File: config.mk
export PLATFORM = ihp-sg13g2
export DESIGN_NAME = guess_core
export DESIGN_NICKNAME = d
export VERILOG_FILES = /design/src/rtl/guess_core.sv
export SDC_FILE = /design/constraint.sdc
export NUM_CORES = 1
export LEC_CHECK = 0
export BUFFER_PORTS_ARGS = -buffer_cell sg13g2_buf_1
export CAP_MARGIN = 10
export CORE_ASPECT_RATIO = 2
export CORE_MARGIN = 25
export CORE_UTILIZATION = 40
export DETAILED_ROUTE_END_ITERATION = 10
export RECOVER_POWER = 100
export SLEW_MARGIN = 20
export SYNTH_ARGS = -nofsm -noshare
export SYNTH_HDL_FRONTEND = slang
export SYNTH_SLANG_ARGS = --single-unit
File: constraint.sdc
create_clock -name clk -period 2.25 [get_ports clk]
set_input_delay 0.225 -clock clk [delete_from_list [all_inputs] [get_ports clk]]
set_output_delay 0.225 -clock clk [all_outputs]
set_load 0.01 [all_outputs]
File: src/rtl/guess_core.sv
// Number-guessing game core: BCD guess entry, digit-serial MSD-first compare,
// per-round timer and guess budget, multi-round win/lose tracking.
module guess_core #(
    parameter int MAX_DIGITS  = 3,
    parameter int GUESS_LIMIT = 5,
    parameter int NUM_ROUNDS  = 3,
    parameter int TIME_LIMIT  = 99,
    localparam int TW = $clog2(TIME_LIMIT + 1),
    localparam int GW = $clog2(GUESS_LIMIT + 1),
    localparam int RW = $clog2(NUM_ROUNDS + 1)
) (
    input  logic                    clk,
    input  logic                    rst,
    input  logic                    start,
    input  logic                    tick,
    input  logic                    inc,
    input  logic                    next,
    input  logic                    confirm,
    input  logic [2:0]              active_digits,
    input  logic [4*MAX_DIGITS-1:0] target,
    output logic [4*MAX_DIGITS-1:0] guess,
    output logic [2:0]              cursor,
    output logic [1:0]              hint,
    output logic [GW-1:0]           guesses_left,
    output logic [RW-1:0]           round,
    output logic [TW-1:0]           timer,
    output logic [1:0]              status,
    output logic                    busy
);

    typedef enum logic [2:0] {S_IDLE, S_PLAY, S_CHECK, S_WIN, S_LOSE} state_t;

    state_t                  r_state,  w_stateNext;
    logic [2:0]              r_digits, w_digitsNext;
    logic [2:0]              r_cursor, w_cursorNext;
    logic [2:0]              r_idx,    w_idxNext;
    logic [4*MAX_DIGITS-1:0] r_target, w_targetNext;
    logic [4*MAX_DIGITS-1:0] r_guess,  w_guessNext;
    logic [1:0]              r_hint,   w_hintNext;
    logic [GW-1:0]           r_left,   w_leftNext;
    logic [RW-1:0]           r_round,  w_roundNext;
    logic [TW-1:0]           r_timer,  w_timerNext;

    logic [TW-1:0] w_timerDec;
    logic [GW-1:0] w_leftDec;
    logic [RW-1:0] w_roundInc;
    logic [3:0]    w_gDig, w_tDig, w_curDig;
    logic [2:0]    w_clamped;

    always_comb begin
        w_gDig     = r_guess[4*r_idx +: 4];
        w_tDig     = r_target[4*r_idx +: 4];
        w_curDig   = r_guess[4*r_cursor +: 4];
        w_timerDec = (tick && r_timer != '0) ? r_timer - TW'(1) : r_timer;
        w_leftDec  = r_left - GW'(1);
        w_roundInc = r_round + RW'(1);
        if (active_digits == 3'd0)
            w_clamped = 3'd1;
        else if (active_digits > 3'(MAX_DIGITS))
            w_clamped = 3'(MAX_DIGITS);
        else
            w_clamped = active_digits;
    end

    always_ff @(posedge clk or posedge rst) begin
        if (rst) begin
            r_state  <= S_IDLE;
            r_digits <= 3'd1;
            r_cursor <= '0;
            r_idx    <= '0;
            r_target <= '0;
            r_guess  <= '0;
            r_hint   <= 2'b00;
            r_left   <= GW'(GUESS_LIMIT);
            r_round  <= '0;
            r_timer  <= TW'(TIME_LIMIT);
        end else begin
            r_state  <= w_stateNext;
            r_digits <= w_digitsNext;
            r_cursor <= w_cursorNext;
            r_idx    <= w_idxNext;
            r_target <= w_targetNext;
            r_guess  <= w_guessNext;
            r_hint   <= w_hintNext;
            r_left   <= w_leftNext;
            r_round  <= w_roundNext;
            r_timer  <= w_timerNext;
        end
    end

    always_comb begin
        w_stateNext  = r_state;
        w_digitsNext = r_digits;
        w_cursorNext = r_cursor;
        w_idxNext    = r_idx;
        w_targetNext = r_target;
        w_guessNext  = r_guess;
        w_hintNext   = r_hint;
        w_leftNext   = r_left;
        w_roundNext  = r_round;
        w_timerNext  = r_timer;
        if (start) begin
            w_stateNext  = S_PLAY;
            w_digitsNext = w_clamped;
            w_targetNext = target;
            w_guessNext  = '0;
            w_cursorNext = '0;
            w_idxNext    = '0;
            w_hintNext   = 2'b00;
            w_leftNext   = GW'(GUESS_LIMIT);
            w_roundNext  = '0;
            w_timerNext  = TW'(TIME_LIMIT);
        end else begin
            case (r_state)
                S_PLAY: begin
                    w_timerNext = w_timerDec;
                    if (inc)
                        w_guessNext[4*r_cursor +: 4] = (w_curDig >= 4'd9) ? 4'd0 : w_curDig + 4'd1;
                    if (next)
                        w_cursorNext = (r_cursor == r_digits - 3'd1) ? 3'd0 : r_cursor + 3'd1;
                    if (w_timerDec == '0) begin
                        w_stateNext = S_LOSE;
                    end else if (confirm) begin
                        w_stateNext = S_CHECK;
                        w_idxNext   = r_digits - 3'd1;
                    end
                end
                // First differing digit (MSD first) decides; an all-equal guess beats timer expiry.
                S_CHECK: begin
                    w_timerNext = w_timerDec;
                    if (w_gDig != w_tDig) begin
                        w_hintNext  = (w_gDig < w_tDig) ? 2'b01 : 2'b10;
                        w_leftNext  = w_leftDec;
                        w_stateNext = (w_leftDec == '0 || w_timerDec == '0) ? S_LOSE : S_PLAY;
                    end else if (r_idx == 3'd0) begin
                        w_hintNext  = 2'b11;
                        w_roundNext = w_roundInc;
                        if (w_roundInc == RW'(NUM_ROUNDS)) begin
                            w_stateNext = S_WIN;
                        end else begin
                            w_stateNext  = S_PLAY;
                            w_targetNext = target;
                            w_guessNext  = '0;
                            w_cursorNext = '0;
                            w_leftNext   = GW'(GUESS_LIMIT);
                            w_timerNext  = TW'(TIME_LIMIT);
                        end
                    end else begin
                        w_idxNext = r_idx - 3'd1;
                    end
                end
                default: ;
            endcase
        end
    end

    always_comb begin
        case (r_state)
            S_PLAY, S_CHECK: status = 2'b01;
            S_WIN:           status = 2'b10;
            S_LOSE:          status = 2'b11;
            default:         status = 2'b00;
        endcase
    end

    assign busy         = (r_state == S_CHECK);
    assign guess        = r_guess;
    assign cursor       = r_cursor;
    assign hint         = r_hint;
    assign guesses_left = r_left;
    assign round        = r_round;
    assign timer        = r_timer;

endmodule

======== Word level (Yosys, flattened, before mapping) ========
Index checks and enable logic that the tools add are counted.
word-level totals
  flip-flop bits (word level) ............. 50
  input bits .............................. 22
  output and inout port bits .............. 32
cells by class
  add/sub/neg operators ................... 8
  order comparisons ....................... 3
  equal/unequal tests ..................... 20
  shifts and indexed selects .............. 5
  multiplexer cells ....................... 57
  reductions and logical operators ........ 20
operator list
  kind                                                                      count
  12-bit two-way mux                                                        10
  3-bit two-way mux                                                         24
  12-bit by 6-bit variable part select with 4-bit output                    3
  7-bit two-way mux                                                         5
  5-bit negator with 34-bit output                                          1
  4-bit by 34-bit variable shift with 12-bit output (first input constant)  1
  4-bit by 34-bit variable part select with 12-bit output                   1
  3-bit inequality test (second input constant)                             8
  12-bit case mux with 2 select lines                                       1
  2-bit two-way mux                                                         10
  3-bit case mux with 2 select lines                                        3
  5-bit AND reduction                                                       3
  7-bit case mux with 2 select lines                                        1
  12-bit bitwise mux                                                        1
  3-bit logical NOT                                                         3
  3-bit AND reduction                                                       3
  3-bit by 1-bit subtractor with 3-bit output (second input constant)       3
  7-bit logical NOT                                                         1
  7-bit nonzero test                                                        1
  7-bit by 1-bit subtractor with 7-bit output (second input constant)       1
  3-bit by 2-bit == test with 1-bit output (second input constant)          2
  2-bit case mux with 3 select lines                                        1
  3-bit nonzero test                                                        2
  4-bit by 1-bit adder with 4-bit output (second input constant)            1
  other kinds (21)                                                          23

======== Logic depth before layout (Yosys ltp) ========
Gate-level depths: netlist of run 1.
  depth after elaboration ................. 9
  mapped depth ............................ 10
  gate-level depth less buffers ........... 7

======== Worst setup path after synthesis of run 1 ========
Ideal clock, no wire load.
  kind .................................... reg2reg
  from .................................... reg r_idx[1]
  to ...................................... reg r_target[0]
  arrival time ............................ 1.475 ns
  data required time ...................... 2.128 ns
  setup slack ............................. 0.654 ns
  stages on the path, launching flop included .. 11
  period minus slack after synthesis ...... 1.596 ns
  cell sequence ........................... dfrbpq_1 -> buf_8 -> buf_8 -> mux2_1 -> a22oi_1 -> xor2_1 -> and4_1 -> nor2_1 -> a21oi_2 -> buf_4 -> mux2_1
between the ends
  word-level cells in the longest chain between the ends .. 4
ends and longest elaborated chain
  what                                                                              line    RTL
  from (decl)                                                                       36      logic [2:0] r_idx, w_idxNext;
  from (signal assigned)                                                            81      r_idx <= w_idxNext;
  12-bit by 6-bit variable part select with 4-bit output, on equally long branches  51, 52
  4-bit inequality test                                                             131     if (w_gDig != w_tDig) begin
  2-bit inequality test (no source line)                                            --
  4-bit AND reduction (no source line) *                                            --
  to (signal assigned)                                                              82      r_target <= w_targetNext;
  to (decl)                                                                         37      logic [4*MAX_DIGITS-1:0] r_target, w_targetNext;
Mark *: on every way between the ends. The rest lies on a longest branch, timed or not.
A chain may end at the register's enable or synchronous reset.

======== Final worst setup path of run 1 ========
  from .................................... reg r_idx[1]
  to ...................................... reg r_timer[0] (netlist: timer[0])
between the ends
  word-level cells in the longest chain between the ends .. 5
ends and longest elaborated chain
  what                                                                            line      RTL
  12-bit by 6-bit variable part select with 4-bit output (tied with other cells)  51        w_gDig = r_guess[4*r_idx +: 4];
  4-bit inequality test or 7-bit two-way mux (tied branches)                      131, 135
  7-bit two-way mux *                                                             131
  7-bit case mux with 2 select lines *                                            114       case (r_state)
  7-bit two-way mux *                                                             102       if (start) begin
  to (signal assigned)                                                            76        r_timer <= TW'(TIME_LIMIT);
  to (signal assigned)                                                            87        r_timer <= w_timerNext;
  to (decl)                                                                       42        logic [TW-1:0] r_timer, w_timerNext;
Marked as above.

==> impl_metrics.env, run 1 <==
export IMPL_cts_buffer_depth=2
export IMPL_cts_hold_buffers=0
export IMPL_ys_flop_type="dfrbpq_1"
export IMPL_drive_gt1_share_pct=3.06
export IMPL_core_area_um2=13300
export IMPL_rows=43
export IMPL_cts_made_buffers=9
export IMPL_cts_tree="built"
export IMPL_maxCapViolCount=0
export IMPL_skew_ns=0.00295
export IMPL_hp_class="input pin to flip-flop"
export IMPL_die_x_um=133
export IMPL_worstPathCellList="buf_2, mux2_1, mux2_1, xor2_1, and4_1, nor2_1, a21oi_2, buf_1, a221oi_1"
export IMPL_timing_max_transition_violations_final=0
export IMPL_wire_per_inst_um=27.6
export IMPL_path_buf_inv=2
export IMPL_vias=2683
export IMPL_relSlewSlack_pct=82.8
export IMPL_final_hold_violation_count=0
export IMPL_routabilityCongestion=0.495
export IMPL_cp_data_arrival_time_ns=2.02
export IMPL_drtPass1Iterations=4
export IMPL_rrSetupSlack_ns=0.27
export IMPL_status="finished clean"
export IMPL_start_util_pct=41.2
export IMPL_fin_hold_ws_ns=0.236
export IMPL_setup_tns_ns=0
export IMPL_min_from="target[5]"
export IMPL_avgSynthCellArea_um2=15.9
export IMPL_yosysSeqAreaShare_pct=43.7
export IMPL_tap_cells=0
export IMPL_die_height_um=216
export IMPL_drc=0
export IMPL_worst_path_most_repeated_cell="mux2_1"
export IMPL_ys_warn_count=1
export IMPL_cts_setup_buffers=0
export IMPL_synth_cell_area_um2=5490
export IMPL_crit_family="buffers and inverters"
export IMPL_leakage_nw=472
export IMPL_grt_max_degree=9
export IMPL_synth_commonest_cells="dfrbpq_1, mux2_1, nor2_1"
export IMPL_hold_end="r_target[5]$_DFFE_PP0P_"
export IMPL_period_needed_ns=1.98
export IMPL_dp_hpwl_um=9710
export IMPL_worst_ir_drop_vdd_mv=4.66
export IMPL_instances_no_fill=425
export IMPL_synth_top_area_share_pct=43.7
export IMPL_cts_sinks=49
export IMPL_syn_to_final_growth_pct=12.1
export IMPL_layout_worst_path_cycle_share_pct=87.9
export IMPL_finalSetupViolCount=0
export IMPL_critPathMaxStageDelay_ns=0.27
export IMPL_ant_nets=0
export IMPL_n_antenna_cell=0
export IMPL_yosysMostFrequentCell="dfrbpq_1"
export IMPL_timing_rr_start="r_idx[1]$_DFFE_PP0P_"
export IMPL_fill_cells=831
export IMPL_ys_ff_latch=49
export IMPL_synth_distinct_cells=30
export IMPL_crit_path_top_delay_cell="dfrbpq_1"
export IMPL_grt_pass1_vias=2641
export IMPL_synth_cells=346
export IMPL_worstMarginPinSlew_ns=0.432
export IMPL_cts_resized=0
export IMPL_grtUsageTotal_pct=5.79
export IMPL_antenna_found_initial=0
export IMPL_grt_pass1_wl_um=18100
export IMPL_clk_latency_ns=0.17
export IMPL_fanout_violations=0
export IMPL_start_kind="flip-flop"
export IMPL_totalPowerFinal_mw=3.33
export IMPL_rsz0062_at_grt="no"
export IMPL_gr_total_overflow=0
export IMPL_synth_largest_area_cell="dfrbpq_1"
export IMPL_htreeDepth=3
export IMPL_fp_dieArea_um2=28700
export IMPL_clock_root_buffer="buf_8"
export IMPL_place_inst=409
export IMPL_reg2reg_to="timer[0]$_DFFE_PP1P_"
export IMPL_critPathKind="flip-flop to flip-flop"
export IMPL_worstSetupEndpointType="flip-flop"
export IMPL_ioPinCount=54
export IMPL_required_ns=2.29
export IMPL_whs_path_depth=2
export IMPL_synth_nets=368
export IMPL_p_per_area_nw_per_um2=541
export IMPL_critPathMaxFanout=8
export IMPL_r2r_cells=9
export IMPL_clkSlewWorstSetupHoldPaths_ns=0.03
export IMPL_ys_top_cells_by_area="dfrbpq_1, mux2_1, o21ai_1, a21o_1, nor2_1"
export IMPL_fmax_mhz=505
export IMPL_first_iter_violations=194
export IMPL_nets=442
export IMPL_port_buffer_count=53
export IMPL_drt_total_wl_um=11700
export IMPL_via_per_inst=6.31
[final cells by class]
cell class | instances | area [um^2] | area share (%)
inverter | 25 | 136 | 2.21
timing repair buffer | 75 | 562 | 9.14
clock inverter | 7 | 38.1 | 0.619
sequential | 49 | 2400 | 39.0
clock buffer | 9 | 212 | 3.45
multi-input combinational | 260 | 2810 | 45.6
[how the worst max path moves through the flow]
stage                                    endpoint  cells after the start  slack (ns)            startpoint
after floorplan           r_target[0]$_DFFE_PP0P_                     10        0.65  r_idx[1]$_DFFE_PP0P_
after global placement       timer[0]$_DFFE_PP1P_                      9        0.34  r_idx[1]$_DFFE_PP0P_
after detailed placement     timer[0]$_DFFE_PP1P_                      9        0.29  r_idx[1]$_DFFE_PP0P_
after CTS                    timer[0]$_DFFE_PP1P_                      9        0.28  r_idx[1]$_DFFE_PP0P_
after global routing         timer[0]$_DFFE_PP1P_                      9        0.05  r_idx[1]$_DFFE_PP0P_
final                        timer[0]$_DFFE_PP1P_                      9        0.27  r_idx[1]$_DFFE_PP0P_
[logic make-up after synthesis]
group	Yosys count	synth area share (%)
and+or+nand+nor	135	21.5
AOI/OAI and AO/OA	79	15.2
DFF	49	43.7
buffers and inverters	37	5.22
muxes	33	10.9
xor gates and xnor gates	13	3.43
[flip-flops by register name, summed over array words and instances, names as in the netlist]
register / count
cursor: 3
guess: 12
guesses_left: 3
hint: 2
r_digits: 2
r_idx: 3
r_state: 3
r_target: 12
round: 2
timer: 7
[cell usage in the layout, fill, tap and decap left out]
cell type,netlist,final
buf_1,7,73
dfrbpq_1,49,49
mux2_1,33,33
inv_1,25,32
nor2_1,32,32
o21ai_1,30,30
nand2_1,22,22
a21o_1,20,20
nor3_1,18,18
nor2b_1,15,15
a21oi_1,13,13
a22oi_1,11,11
and2_1,10,10
buf_8,3,10
xor2_1,8,8
nand2b_1,7,7
nor4_1,7,7
nand4_1,6,6
nand3_1,6,6
xnor2_1,5,5
or2_1,4,4
a221oi_1,4,4
nand3b_1,2,2
or3_1,2,2
nor2b_2,1,1
and4_1,1,1
and3_1,1,1
a21oi_2,1,1
or4_1,1,1
buf_2,0,1
[layer usage]
layer	wire length, um	share of wire, %	vias up	GRT usage (%)
Metal3	4260	36	79	7.33
Metal4	770	6.6	0	0.523
Metal1	-	-	1406	-
Metal2	6690	57	1198	16.5
Metal5	0	0	-	0
[per-stage QoR]
stage	setup WS [ns]	util (%)	instance area (um^2)
after floorplan	0.654	-	5490
after global placement	0.340	44.3	5910
after detailed placement	0.287	44.3	5910
after CTS	0.281	46.1	6160
after global routing	0.0547	46.1	6160
final	0.272	46.1	6160
[report_power, final]
part | switching [mW] | internal, mW
sequential | 0.149 | 1.52
combinational | 0.623 | 0.521
clock | 0.211 | 0.303
total | 0.983 | 2.34
[worst reg2reg max path, stage by stage (launching register included)]
cell	delay, ns
dfrbpq_1	0.27
buf_2	0.19
mux2_1	0.18
mux2_1	0.16
xor2_1	0.12
and4_1	0.15
nor2_1	0.22
a21oi_2	0.24
buf_1	0.20
a221oi_1	0.11
Power figures use the tool's default switching activity.
==> run 2, diff against run 1 <==
- PLACE_DENSITY_LB_ADDON: not set -> 0.1
==> run 2 against run 1 <==
Compared with the run above: clock-buffer cell count is the same; critical endpoint is now r_target[9]$_DFFE_PP0P_; register-to-register slack lost 0.07 ns; critical path type unchanged; design area is essentially flat; core utilization is essentially flat; highest routed layer is now Metal5; clock power grew 3%; worst setup slack lost 0.074 ns.
==> impl_metrics.env, run 2 (synthesis results as in run 1) <==
export IMPL_via_per_inst=6.28
export IMPL_critPathMaxFanout=8
export IMPL_period_needed_ns=2.05
export IMPL_clk_latency_ns=0.18
export IMPL_grtUsageTotal_pct=6.07
export IMPL_die_height_um=216
export IMPL_cts_sinks=49
export IMPL_cp_data_arrival_time_ns=2.11
export IMPL_fp_dieArea_um2=28700
export IMPL_required_ns=2.31
export IMPL_crit_family="multiplexers"
export IMPL_cts_tree="built"
export IMPL_worstPathCellList="buf_1, mux2_1, mux2_1, xor2_1, and4_1, nor2_1, a21oi_2, buf_1, mux2_1"
export IMPL_drtPass1Iterations=4
export IMPL_final_cell_mix="buf_1, dfrbpq_1, mux2_1"
export IMPL_n_antenna_cell=0
export IMPL_tap_cells=0
export IMPL_final_hold_violation_count=0
export IMPL_leakage_nw=469
export IMPL_cts_setup_buffers=0
export IMPL_worst_ir_drop_vdd_mv=4.49
export IMPL_min_from="active_digits[0]"
export IMPL_fmax_mhz=487
export IMPL_clkSlewWorstSetupHoldPaths_ns=0.03
export IMPL_worstSetupEndpointType="flip-flop"
export IMPL_crit_start="r_idx[1]$_DFFE_PP0P_"
export IMPL_critPathKind="flip-flop to flip-flop"
export IMPL_grt_pass1_wl_um=18900
export IMPL_gr_total_overflow=0
export IMPL_timing_rr_start="r_idx[1]$_DFFE_PP0P_"
export IMPL_port_buffer_count=53
export IMPL_first_iter_violations=179
export IMPL_cts_made_buffers=9
export IMPL_ioPinCount=54
export IMPL_nets=445
export IMPL_drive_gt1_share_pct=2.57
export IMPL_syn_to_final_growth_pct=12.1
export IMPL_grt_max_degree=9
export IMPL_worstMarginPinSlew_ns=0.519
export IMPL_fin_util_pct=46.2
export IMPL_dp_hpwl_um=9930
export IMPL_cts_hold_buffers=0
export IMPL_relSlewSlack_pct=79.3
export IMPL_cts_buffer_depth=2
export IMPL_die_x_um=133
export IMPL_rsz0062_at_grt="no"
export IMPL_rows=43
export IMPL_clock_root_buffer="buf_8"
export IMPL_drt_total_wl_um=12100
export IMPL_p_per_area_nw_per_um2=543
export IMPL_fill_cells=836
export IMPL_status="finished clean"
export IMPL_setup_tns_ns=0
export IMPL_htreeDepth=3
export IMPL_start_kind="flip-flop"
export IMPL_core_area_um2=13300
export IMPL_hp_class="input pin to flip-flop"
export IMPL_maxCapViolCount=0
export IMPL_ant_nets=0
export IMPL_path_buf_inv=2
export IMPL_cts_resized=0
export IMPL_worst_path_most_repeated_cell="mux2_1"
export IMPL_routabilityCongestion=0.506
export IMPL_start_util_pct=41.2
export IMPL_antenna_found_initial=0
export IMPL_crit_path_top_delay_cell="dfrbpq_1"
export IMPL_finalSetupViolCount=0
export IMPL_wire_per_inst_um=28.3
export IMPL_final_common_cell="buf_1"
export IMPL_critPathMaxStageDelay_ns=0.28
export IMPL_grt_pass1_vias=2735
export IMPL_drc=0
export IMPL_vias=2688
export IMPL_skew_ns=0.00347
export IMPL_fanout_violations=0
export IMPL_layout_worst_path_cycle_share_pct=91.2
export IMPL_timing_max_transition_violations_final=0
[run 2: routing by layer]
layer   GRT usage, %  vias up  part of all wire (%)  wire length [um]
Metal4        0.0817        2                   4.3               521
Metal5             0        -                  0.28                34
Metal2          17.7     1215                    58              7080
Metal1             -     1415                     -                 -
Metal3          7.79       56                    37              4470
[run 2: per-stage QoR]
| step | hold WS [ns] | worst slack, ns | instance area [um^2] | std cells | total power, mW |
|---|---|---|---|---|---|
| after floorplan | 0.283 | 0.654 | 5490 | 346 | 2.54 |
| after global placement | 0.309 | 0.250 | 5910 | 412 | 2.82 |
| after detailed placement | 0.303 | 0.204 | 5910 | 412 | 2.84 |
| after CTS | 0.215 | 0.191 | 6160 | 428 | 3.38 |
| after global routing | 0.213 | 0.0763 | 6160 | 428 | 3.56 |
| final | 0.234 | 0.197 | 6160 | 428 | 3.34 |
[run 2: final cells by class]
class | instances | area (um^2) | area share (%)
Inverter | 25 | 136 | 2.21
Clock buffer | 9 | 212 | 3.45
Multi-Input combinational cell | 260 | 2810 | 45.6
Sequential cell | 49 | 2400 | 39.0
Clock inverter | 7 | 38.1 | 0.619
Timing Repair Buffer | 78 | 566 | 9.19
[run 2: worst register-to-register path, stage by stage (launching register included)]
cell and delay [ns]:
dfrbpq_1 0.28, buf_1 0.23, mux2_1 0.20, mux2_1 0.16, xor2_1 0.12, and4_1 0.23
nor2_1 0.08, a21oi_2 0.17, buf_1 0.25, mux2_1 0.21
[run 2: report_power, final]
part	switching [mW]	internal (mW)	total [mW]
clock	0.225	0.304	0.529
combinational	0.634	0.515	1.15
sequential	0.147	1.52	1.67
[run 2: final timing paths]
check / to / slack, ns / cells past startpoint
worst max-delay path: r_target[9]$_DFFE_PP0P_ / 0.20 / 9
worst min register to register: hint[0]$_DFFE_PP0P_ / 0.31 / 1
worst min-delay path: r_digits[0]$_DFFE_PP1P_ / 0.23 / 3
worst max register to register: r_target[9]$_DFFE_PP0P_ / 0.20 / 9
max in group asynchronous: r_digits[0]$_DFFE_PP1P_ / 1.30 / 4
min in group asynchronous: guess[3]$_DFFE_PP0P_ / 0.37 / 2
==> run 3, diff against run 2 <==
--- a/config.mk
+++ b/config.mk
@@ -7,3 +7,2 @@
 export LEC_CHECK = 0
-export BUFFER_PORTS_ARGS = -buffer_cell sg13g2_buf_1
 export CAP_MARGIN = 10
@@ -13,2 +12,3 @@
 export DETAILED_ROUTE_END_ITERATION = 10
+export DONT_BUFFER_PORTS = 1
 export PLACE_DENSITY_LB_ADDON = 0.1
==> constraint.sdc (replaced) <==
create_clock -name clk -period 2.25 [get_ports clk]
set_input_delay 0.45 -clock clk [delete_from_list [all_inputs] [get_ports clk]]
set_output_delay 0.45 -clock clk [all_outputs]
set_load 0.01 [all_outputs]
==> run 3 against run 2 <==
Compared with the run above: combinational power decreased by 7%; sequential share of layout area increased by 2.7 points; global-route usage about the same; wire length increased by 0.59%; clock-buffer cell count unchanged; via count decreased by 8.5%; critical endpoint is now r_target[5]$_DFFE_PP0P_; first-iteration DRC count increased by 15%; core utilization decreased by 3.0 points; cell count decreased by 13%; largest cell class unchanged; design area decreased by 6.5%; critical path depth unchanged.
==> impl_metrics.env, run 3 (synthesis results as in run 1) <==
export IMPL_status="finished clean"
export IMPL_clock_root_buffer="buf_8"
export IMPL_antenna_found_initial=0
export IMPL_required_ns=2.31
export IMPL_htreeDepth=3
export IMPL_grt_max_degree=23
export IMPL_cts_made_buffers=9
export IMPL_fin_hold_ws_ns=0.316
export IMPL_dp_hpwl_um=9830
export IMPL_worstSetupEndpointType="flip-flop"
export IMPL_cp_data_arrival_time_ns=2.01
export IMPL_drive_gt1_share_pct=3.22
export IMPL_rows=43
export IMPL_die_height_um=216
export IMPL_maxCapViolCount=0
export IMPL_p_switching_uw=997
export IMPL_first_iter_violations=206
export IMPL_pwr_share_clk_pct=16.1
export IMPL_start_util_pct=41.2
export IMPL_fmax_mhz=512
export IMPL_relSlewSlack_pct=84.8
export IMPL_cts_hold_buffers=0
export IMPL_leakage_nw=492
export IMPL_fp_dieArea_um2=28700
export IMPL_cts_tree="built"
export IMPL_wire_per_inst_um=32.6
export IMPL_syn_to_final_growth_pct=4.89
export IMPL_core_area_um2=13300
export IMPL_worstPathCellList="buf_1, mux2_1, mux2_1, xor2_1, and4_1, nor2_1, a21oi_2, buf_2, mux2_1"
export IMPL_instances_no_fill=373
export IMPL_worstMarginPinSlew_ns=0.380
export IMPL_seqPwrFrac_pct=51.3
export IMPL_layout_setup_ws_ns=0.296
export IMPL_dpl_worst_slack_ns=0.297
export IMPL_cts_sinks=49
export IMPL_grt_pass1_wl_um=18700
export IMPL_drt_total_wl_um=12200
export IMPL_rsz0062_at_grt="no"
export IMPL_nets=390
export IMPL_worst_path_most_repeated_cell="mux2_1"
export IMPL_p_per_area_nw_per_um2=572
export IMPL_ant_nets=0
export IMPL_internal_power_mw=2.30
export IMPL_hp_class="flip-flop to flip-flop"
export IMPL_skew_ns=0.00425
export IMPL_die_x_um=133
export IMPL_routabilityCongestion=0.504
export IMPL_vias=2459
export IMPL_final_common_cell="dfrbpq_1"
export IMPL_timing_max_transition_violations_final=0
export IMPL_layout_worst_path_cycle_share_pct=86.8
export IMPL_final_hold_violation_count=0
export IMPL_port_buffer_count=0
export IMPL_period_needed_ns=1.95
export IMPL_grt_pass1_vias=2541
export IMPL_pwr_share_comb_pct=32.6
export IMPL_place_inst=357
export IMPL_crit_path_top_delay_cell="dfrbpq_1"
export IMPL_setup_tns_ns=0
export IMPL_clk_latency_ns=0.18
export IMPL_cts_buffer_depth=2
export IMPL_grtUsageTotal_pct=6.08
export IMPL_critPathMaxFanout=8
export IMPL_via_per_inst=6.59
export IMPL_ioPinCount=54
export IMPL_critPathKind="flip-flop to flip-flop"
export IMPL_switching_share_pct=30.3
export IMPL_cts_resized=0
export IMPL_fanout_violations=0
export IMPL_tap_cells=0
export IMPL_critPathMaxStageDelay_ns=0.25
export IMPL_drc=0
export IMPL_cts_setup_buffers=0
export IMPL_fill_cells=838
export IMPL_final_cell_mix="dfrbpq_1, mux2_1, inv_1, nor2_1, o21ai_1"
export IMPL_start_kind="flip-flop"
export IMPL_gr_total_overflow=0
export IMPL_clkSlewWorstSetupHoldPaths_ns=0.03
export IMPL_worst_ir_drop_vdd_mv=3.55
export IMPL_drtPass1Iterations=4
export IMPL_n_antenna_cell=0
export IMPL_finalSetupViolCount=0
[run 3: cell count changes in the layout (fill, tap and decap cells not counted), sizes merged]
cell	before	now
buf	87	32
[run 3: layer usage]
layer   share of wire, %  vias up  routed length, um  track usage [%]
Metal5                 0        -                  0                0
Metal1                 -     1299                  -                -
Metal3                38       22               4630             7.97
Metal4              0.80        0                 97                0
Metal2                61     1138               7450             17.6
[run 3: area by class of cell]
cell class	count	area (um^2)	share of cell area [%]
clock inverters	7	38.1	0.661
repair buffers	23	169	2.93
inverters	25	136	2.36
flip-flops and latches	49	2400	41.7
clock buffers	9	212	3.68
multi-input cells	260	2810	48.7
[run 3: worst paths after layout]
path / startpoint / to / slack (ns) / cells past startpoint
max: r_idx[1]$_DFFE_PP0P_ / r_target[5]$_DFFE_PP0P_ / 0.30 / 9
min: r_target[0]$_DFFE_PP0P_ / r_target[0]$_DFFE_PP0P_ / 0.32 / 1
max reg2reg: r_idx[1]$_DFFE_PP0P_ / r_target[5]$_DFFE_PP0P_ / 0.30 / 9
min reg2reg: r_target[0]$_DFFE_PP0P_ / r_target[0]$_DFFE_PP0P_ / 0.32 / 1
max in group asynchronous: rst / r_digits[1]$_DFFE_PP0P_ / 1.18 / 3
min in group asynchronous: rst / r_idx[2]$_DFFE_PP0P_ / 0.51 / 1
[run 3: metrics by stage]
step	util, %	instance area [um^2]	total power, mW
2_1_floorplan	-	5490	2.54
3_3_place_gp	41.3	5510	2.76
3_5_place_dp	41.3	5510	2.78
4_1_cts	43.2	5760	3.32
5_1_grt	43.2	5760	3.50
6_report	43.2	5760	3.30
[run 3: critical path: cells and delay by family (launching register included)]
| family | cells | cell delay (ns) |
|---|---|---|
| multiplexers | 3 | 0.56 |
| buffers and inverters | 2 | 0.42 |
| AND/OR/NAND/NOR | 2 | 0.32 |
| flip-flops | 1 | 0.25 |
| AO/OA/AOI/OAI | 1 | 0.18 |
| XOR/XNOR | 1 | 0.11 |
[run 3: power groups by stage]
stage               sequential, mW  combinational, mW  clock, mW
global route                  1.72               1.20      0.574
finish                        1.69               1.07      0.530
floorplan                     1.64              0.903          0
CTS                           1.70               1.08      0.544
detailed placement            1.71               1.07          0
global placement              1.71               1.06          0
